## src/rtl/expr_mem_unit.sv

```systemverilog
// Memory-backed expression engine: DEPTH x WIDTH register-file RAM plus a sequencer
// that reads two operands, applies MUL/ADD/SUB/MOV and writes the result back.
// Optional saturating results are enabled by defining EXPR_SAT_EN.
module expr_mem_unit #(
  parameter int WIDTH = 32,
  parameter int DEPTH = 8,
  localparam int ADDR_W = $clog2(DEPTH)
) (
  input  logic              clk,
  input  logic              rst,
  input  logic              wr_en,
  input  logic [ADDR_W-1:0] wr_addr,
  input  logic [WIDTH-1:0]  wr_data,
  input  logic [ADDR_W-1:0] rd_addr,
  output logic [WIDTH-1:0]  rd_data,
  input  logic              start,
  input  logic [1:0]        op,
  input  logic [ADDR_W-1:0] src_a,
  input  logic [ADDR_W-1:0] src_b,
  input  logic [ADDR_W-1:0] dst,
  output logic              busy,
  output logic              done,
  output logic [WIDTH-1:0]  result,
  output logic              ovf,
  output logic [2:0]        dbg_state_o
);

  // Handshake: start/wr_en are accepted only in IDLE (busy=0); anything offered while
  // busy is dropped. done pulses for exactly one cycle, the same cycle busy falls.
  typedef enum logic [2:0] {IDLE, RD_A, RD_B, EXEC, WB} state_t;

  localparam logic [1:0] OP_MUL = 2'b00;
  localparam logic [1:0] OP_ADD = 2'b01;
  localparam logic [1:0] OP_SUB = 2'b10;
  localparam logic [1:0] OP_MOV = 2'b11;

  state_t              state_q, state_d;
  logic [WIDTH-1:0]    mem [DEPTH];
  logic [1:0]          op_q;
  logic [ADDR_W-1:0]   src_a_q, src_b_q, dst_q;
  logic [WIDTH-1:0]    a_q, b_q, result_q, rd_data_q;
  logic                ovf_q, done_q;

  logic [2*WIDTH-1:0]  prod;
  logic [WIDTH:0]      sum, diff;
  logic [WIDTH-1:0]    exec_res, raw_res;
  logic                exec_ovf;

  always_comb begin
    state_d = state_q;
    case (state_q)
      IDLE:    if (start) state_d = RD_A;
      RD_A:    state_d = RD_B;
      RD_B:    state_d = EXEC;
      EXEC:    state_d = WB;
      WB:      state_d = IDLE;
      default: state_d = IDLE;
    endcase
  end

  always_comb begin
    prod     = {{WIDTH{1'b0}}, a_q} * {{WIDTH{1'b0}}, b_q};
    sum      = {1'b0, a_q} + {1'b0, b_q};
    diff     = {1'b0, a_q} - {1'b0, b_q};  // MSB is the borrow
    raw_res  = a_q;
    exec_ovf = 1'b0;
    case (op_q)
      OP_MUL: begin raw_res = prod[WIDTH-1:0]; exec_ovf = |prod[2*WIDTH-1:WIDTH]; end
      OP_ADD: begin raw_res = sum[WIDTH-1:0];  exec_ovf = sum[WIDTH];             end
      OP_SUB: begin raw_res = diff[WIDTH-1:0]; exec_ovf = diff[WIDTH];            end
      OP_MOV: begin raw_res = a_q;             exec_ovf = 1'b0;                   end
      default: begin raw_res = a_q;            exec_ovf = 1'b0;                   end
    endcase
`ifdef EXPR_SAT_EN
    if (exec_ovf) exec_res = (op_q == OP_SUB) ? '0 : '1;
    else          exec_res = raw_res;
`else
    exec_res = raw_res;
`endif
  end

  always_ff @(posedge clk) begin
    if (rst) begin
      state_q   <= IDLE;
      done_q    <= 1'b0;
      result_q  <= '0;
      ovf_q     <= 1'b0;
      rd_data_q <= '0;
    end else begin
      state_q   <= state_d;
      done_q    <= (state_q == WB);
      rd_data_q <= mem[rd_addr];
      if (state_q == IDLE && start) begin
        op_q    <= op;
        src_a_q <= src_a;
        src_b_q <= src_b;
        dst_q   <= dst;
      end
      if (state_q == RD_A) a_q <= mem[src_a_q];
      if (state_q == RD_B) b_q <= mem[src_b_q];
      if (state_q == EXEC) begin
        result_q <= exec_res;
        ovf_q    <= exec_ovf;
      end
    end
  end

  // RAM is never cleared; reset only suppresses a pending write-back.
  always_ff @(posedge clk) begin
    if (state_q == IDLE && wr_en) mem[wr_addr] <= wr_data;
    else if (state_q == WB && !rst) mem[dst_q] <= result_q;
  end

  assign busy        = (state_q != IDLE);
  assign done        = done_q;
  assign result      = result_q;
  assign ovf         = ovf_q;
  assign rd_data     = rd_data_q;
  assign dbg_state_o = state_q;

endmodule

```

## config.mk

```make
export PLATFORM = asap7
export DESIGN_NAME = expr_mem_unit
export DESIGN_NICKNAME = d
export VERILOG_FILES = /design/src/rtl/expr_mem_unit.sv
export SDC_FILE = /design/constraint.sdc
export NUM_CORES = 2
export LEC_CHECK = 0
export BUFFER_PORTS_ARGS = -buffer_cell BUFx2_ASAP7_75t_R
export CAP_MARGIN = 5
export CORE_MARGIN = 0.75
export CORE_UTILIZATION = 55
export CORNER = BC
export DETAILED_ROUTE_END_ITERATION = 8
export HOLD_SLACK_MARGIN = 8.0
export PLACE_DENSITY = 0.74
export SETUP_SLACK_MARGIN = 10.0
export SLEW_MARGIN = 20
export SYNTH_ARGS = -nofsm -noshare
export SYNTH_HDL_FRONTEND = slang
export SYNTH_SLANG_ARGS = --single-unit
```

## constraint.sdc

```tcl
# times in ps, capacitances in fF
create_clock -name clk -period 1090 [get_ports clk]
set_input_delay 218 -clock clk [delete_from_list [all_inputs] [get_ports clk]]
set_output_delay 218 -clock clk [all_outputs]
set_load 0.5 [all_outputs]
```

# [Word-level counts from Yosys, hierarchy flattened]
# Memories as Yosys holds them, arrays and structs flattened. A register that Yosys moved wholly into a read port is not among the register bits.
# Index checks and enable logic that the tools add are counted.
[word_totals] register_bits=48 ram_bits=256 inputBits=53 elab_cells=45 mem_count=1
[memory_table] memory="mem" words=8 word_bits=32 rd=3 rd_clocked_by_memory_dff=3 write_ports=1 line="38" rtl="logic [WIDTH-1:0] mem [DEPTH];"
[classes] addsub=2 n_mul=1 eq_ne=8 muxes=12 bitwise=1 reduce_logical=12
[ops] op="$pmux W32 S4" n=1
[ops] op="$mul A32 B32 Y64" n=1
[ops] op="$reduce_or A32 Y1" n=2
[ops] op="$add A32 B32 Y33" n=1
[ops] op="$sub A32 B32 Y33" n=1
[ops] op="$mux W32" n=1
[ops] op="$pmux W3 S4" n=1
[ops] op="$eq A3 B2 Y1 const B" n=2
[ops] op="$mux W1" n=6
[ops] op="$mux W3" n=2
[ops] op="$reduce_and A2 Y1" n=3
[ops] op="$eq A2 B2 Y1 const B" n=2
[ops] op="$pmux W1 S4" n=1
[ops] op="$eq A3 B1 Y1 const B" n=1
[ops] op="$eq A3 B3 Y1 const B" n=1
[ops] op="$logic_and A1 B1 Y1" n=3
[ops] op="$logic_not A3 Y1" n=1
[ops] op="$reduce_bool A3 Y1" n=1
[ops] op="$eq A2 B1 Y1 const B" n=1
[ops] op="$logic_not A2 Y1" n=1
[ops] op="$ne A2 B2 Y1 const B" n=1
[ops] op="$logic_not A1 Y1" n=1
[ops] op="$not A1 Y1" n=1

# [Logic depth before layout (Yosys ltp)]
[logic_depth] word_depth=7 depth_mapped=36 mapped_depth_nobuf=33

# [Worst setup path before layout]
# OpenSTA, ideal clock, no wires.
[synth_timing] path_kind="flip-flop to flip-flop" from="reg b_q[3], read port of mem" to="reg ovf_q (netlist: ovf)" setup_ps=8.4 t_arrival_ps=847.6 required_time_ps=1081.6 slack_ps=234.0 stages_incl_launch_ff=36 path_buffers=4 period_less_slack_ps=856.0 path_cell_list="DFFHQNx1 -> BUFx2 -> BUFx2 -> BUFx2 -> BUFx2 -> NOR2x1 -> FAx1 -> INVx1 -> FAx1 -> INVx1 -> FAx1 -> INVx1 -> FAx1 -> INVx1 -> FAx1 -> INVx1 -> FAx1 -> INVx1 -> FAx1 -> INVx1 -> FAx1 -> XOR2x2 -> AND2x2 -> AND3x1 -> INVx1 -> OR3x1 -> OA211x2 -> OA211x2 -> OA21x2 -> XNOR2x2 -> AND5x1 -> AND4x1 -> AND4x1 -> AND5x1 -> AOI21x1 -> OA31x2"
[synth_via] elab_chain_len=3
[synth_rtl] item="from (decl)" line="41" rtl="logic [WIDTH-1:0] a_q, b_q, result_q, rd_data_q;"
[synth_rtl] item="$mul A32 B32 Y64" line="62" rtl="prod = {{WIDTH{1'b0}}, a_q} * {{WIDTH{1'b0}}, b_q};"
[synth_rtl] item="$reduce_or A32 Y1" line="68" rtl="OP_MUL: begin raw_res = prod[WIDTH-1:0]; exec_ovf = |prod[2*WIDTH-1:WIDTH]; end"
[synth_rtl] item="$pmux W1 S4 *" line="67" rtl="case (op_q)"
[synth_rtl] item="to (signal assigned)" line="103" rtl="ovf_q <= exec_ovf;"
[synth_rtl] item="to (decl)" line="42" rtl="logic ovf_q, done_q;"
# Every way passes the cells marked *; elsewhere a longest branch is shown, timed or not.
# A chain may end at the register's enable or synchronous reset.

# [Final worst setup path]
[layout_timing] from="reg b_q[14], read port of mem" to="reg ovf_q (netlist: ovf)"
# Same word-level chain as after synthesis.

==> results.py <==
metrics = {
    "outcome": {
        "status": "completed",
    },
    "critical_path": {
        "cp-start-kind": "flop",
        "cp_data_arrival_time_ps": 992,
        "crit_path_top_delay_cell": "DFFHQNx1_ASAP7_75t_R",
        "crit_path_frequent_cell": "FAx1_ASAP7_75t_R",
        "cp.required_ps": 1163,
        "criticalPathCategory": "flop to flop",
        "r2r_setup_slack_ps": 171,
        "setup.worst_path.end_class": "flop",
        "reg2regPathDepth": 31,
        "timing.critical_path.fanout_max": 25,
        "critical_path.max_stage_delay_ps": 113,
    },
    "route": {
        "routed_via_count": 66400,
        "via_per_inst": 8.01,
        "drt_pass1_iterations": 6,
        "routed_wl_um": 22600,
        "detail_route.drc_violations": 0,
        "drt_first_iter_violations": 1755,
        "routedWlPerCell_um": 2.72,
        "drtAntennaViolNets": 0,
    },
    "timing": {
        "max-slew-margin-rel_pct": 18.1,
        "final_hold_viol_count": 0,
        "slew_viol_final": 0,
        "fin_skew_ps": 11.9,
        "worst_pin_slew_ps": 262,
        "final_period_minus_worst_setup_slack_ps": 919,
        "share_of_the_cycle_needed_by_the_critical_path_after_routing_pct": 84.3,
        "fin_hold_ws_ps": 42.7,
        "clock.fmax_ghz": 1.09,
        "setup-violations-final": 0,
        "grt_setup_unrepaired": "no",
        "fin_setup_tns_ps": 0,
    },
    "synth": {
        "yosysMostFrequentCell": "INVx1_ASAP7_75t_R",
        "synthDominantCellAreaShare_pct": 20.3,
        "flip_flop_and_latch_count_after_synthesis": 400,
        "synthFlopType": "DFFHQNx1_ASAP7_75t_R",
        "netlist-cell-type-count": 44,
        "synth_sequential_area_ratio_pct": 13.4,
        "post_syn_instances": 8179,
        "synthesized_area_fraction_occupied_by_ao_oa_aoi_and_oai_cells_pct": 19.4,
        "area_fraction_in_and_or_nand_and_nor_cells_after_synthesis_pct": 23.6,
        "synth_comb_area_leader": "simple AND/OR/NAND/NOR gates",
        "synth_top_cells_by_area": "FAx1_ASAP7_75t_R (20%), DFFHQNx1_ASAP7_75t_R (13%), NOR2x1_ASAP7_75t_R (12%)",
        "post_synth_xor_area_fraction_pct": 7.26,
        "yosys.area.top_type": "FAx1_ASAP7_75t_R",
        "syn-num-nets": 9099,
        "yosys_warnings": 1,
        "avgSynthCellArea_sq_um": 0.107,
        "synth.cell_area_sq_um": 873,
        "synthArstFlopShare_pct": 0,
        "synth_commonest_cells": "INVx1_ASAP7_75t_R (1901), NOR2x1_ASAP7_75t_R (1188), FAx1_ASAP7_75t_R (867), AO21x1_ASAP7_75t_R (566), BUFx2_ASAP7_75t_R (540)",
        "synth-adder-area-share_pct": 22.3,
    },
    "clock_network": {
        "tritoncts_clock_tree": "done",
        "postCtsResizedCells": 0,
        "cts_max_level": 1,
        "cts-buffers-inserted": 22,
        "cts.clk_slew.worst_paths_ps": 19,
        "clock_latency_of_the_later_clocked_register_in_the_worst_skew_pair_ps": 77,
        "clk_root_buffer_cell": "BUFx8_ASAP7_75t_R",
        "cts.hold.buffers_added": 0,
        "cts_sinks": 400,
        "clock_path_buffers": 3,
        "cts_post_setup_buffers_inserted": 0,
    },
    "place": {
        "dpl_cell_area_sq_um": 866,
        "gp_congestion": 0.626,
        "buffer_ports.inserted": 122,
        "hpwlAfterDp_um": 16900,
    },
    "die": {
        "core_sq_mm": 0.00158,
        "floorplan.die.height_um": 41.3,
        "die_width_um": 41.3,
        "fp.dieArea_sq_mm": 0.00171,
        "initial_core_util_pct": 55.2,
        "top_level_ports": 123,
        "fp-row-count": 147,
    },
    "grt": {
        "grt_first_pass_wirelength_um": 34000,
        "grt_max_degree": 111,
        "grt_pass1_vias": 61300,
        "globalRouteTotalUtil_pct": 15.7,
        "global_route.overflow_total": 0,
    },
    "final_layout": {
        "final_cell_area_sq_um": 878,
        "antenna-diode-count": 0,
        "layout.nets": 8828,
        "drive_above_1_share_pct": 25.8,
        "areaGrowthSynthToFinish_pct": 0.572,
    },
    "flow_run": {
        "maxCapViolCount": 0,
    },
    "worst_hold_path": {
        "hold_path.class": "flop to flop",
        "whs_path_depth": 1,
    },
}
metal layers:
layer / track usage [%] / up-vias / routed length, um
M1: - / 22600 / -
M2: 36.0 / 37400 / 6920
M3: 33.0 / 6019 / 11300
M4: 5.25 / 458 / 3910
M5: 1.92 / 12 / 460
M6: 0.0511 / 4 / 10
M7: 0 / - / 5
cell type report:
| class | count | area, sq um |
|---|---|---|
| repair buffers | 248 | 23.0 |
| multi-input cells | 5333 | 633 |
| clock buffers | 33 | 9.54 |
| well taps | 368 | 10.7 |
| flip-flops and latches | 400 | 117 |
| clock inverters | 7 | 1.01 |
| inverters | 1903 | 83.3 |
| fillers | 8400 | 702 |
per-stage QoR:
stage	cells	setup WS (ps)	util [%]
final	8292	171	55.6
after global routing	8292	145	55.6
after CTS	8288	181	55.5
after detailed placement	8248	178	54.8
after global placement	8245	187	54.8
after floorplan	8179	234	-
worst max-delay path: cells and delay by family, from the launching register on:
family	cells	cell delay [ps]
xor+xnor	1	37
flops	1	113
compound gates	5	89
buf+inv	8	139
fa+ha+maj	8	310
simple gates	9	206
path summary, 6_finish.rpt:
check             startpoint         end
hold reg to reg   result[20]  result[20]
setup / recovery     b_q[14]         ovf
hold / removal    result[20]  result[20]
setup reg to reg     b_q[14]         ovf
layout by cell type (no fill, tap or decap), types with 88 or more instances in the layout:
cell type             synthesis  routed
AND2x2_ASAP7_75t_R          147     147
AO21x1_ASAP7_75t_R          566     566
BUFx2_ASAP7_75t_R           540     121
BUFx3_ASAP7_75t_R             1      88
DFFHQNx1_ASAP7_75t_R        400     394
FAx1_ASAP7_75t_R            867     867
INVx1_ASAP7_75t_R          1901    1901
MAJx2_ASAP7_75t_R           133     133
NAND2x1_ASAP7_75t_R         492     488
NOR2x1_ASAP7_75t_R         1188    1188
OA211x2_ASAP7_75t_R         394     394
OA21x2_ASAP7_75t_R          458     458
OR2x2_ASAP7_75t_R           185     185
OR3x1_ASAP7_75t_R           178     178
XNOR2x2_ASAP7_75t_R         251     251
XOR2x2_ASAP7_75t_R          141     141
state kept, by name, indices dropped and copies added (netlist names):
signal       flops
rd_data         32
done             1
dst_q            3
op_q             2
result          32
dbg_state_o      3
ovf              1
a_q             32
mem            256
src_a_q          3
b_q             32
src_b_q          3
cells by family (layout without fill, tap and decap cells):
family / count (synthesis) / count (layout)
AOI/OAI and AO/OA: 1612 / 1612
adders and majority gates: 1000 / 1000
xor gates and xnor gates: 395 / 395
and+or+nand+nor: 2326 / 2326
buffers and inverters: 2446 / 2191
DFF: 400 / 400
Power is not shown: default switching activity piles up to over one toggle a cycle in this logic, so the estimate is an artifact.
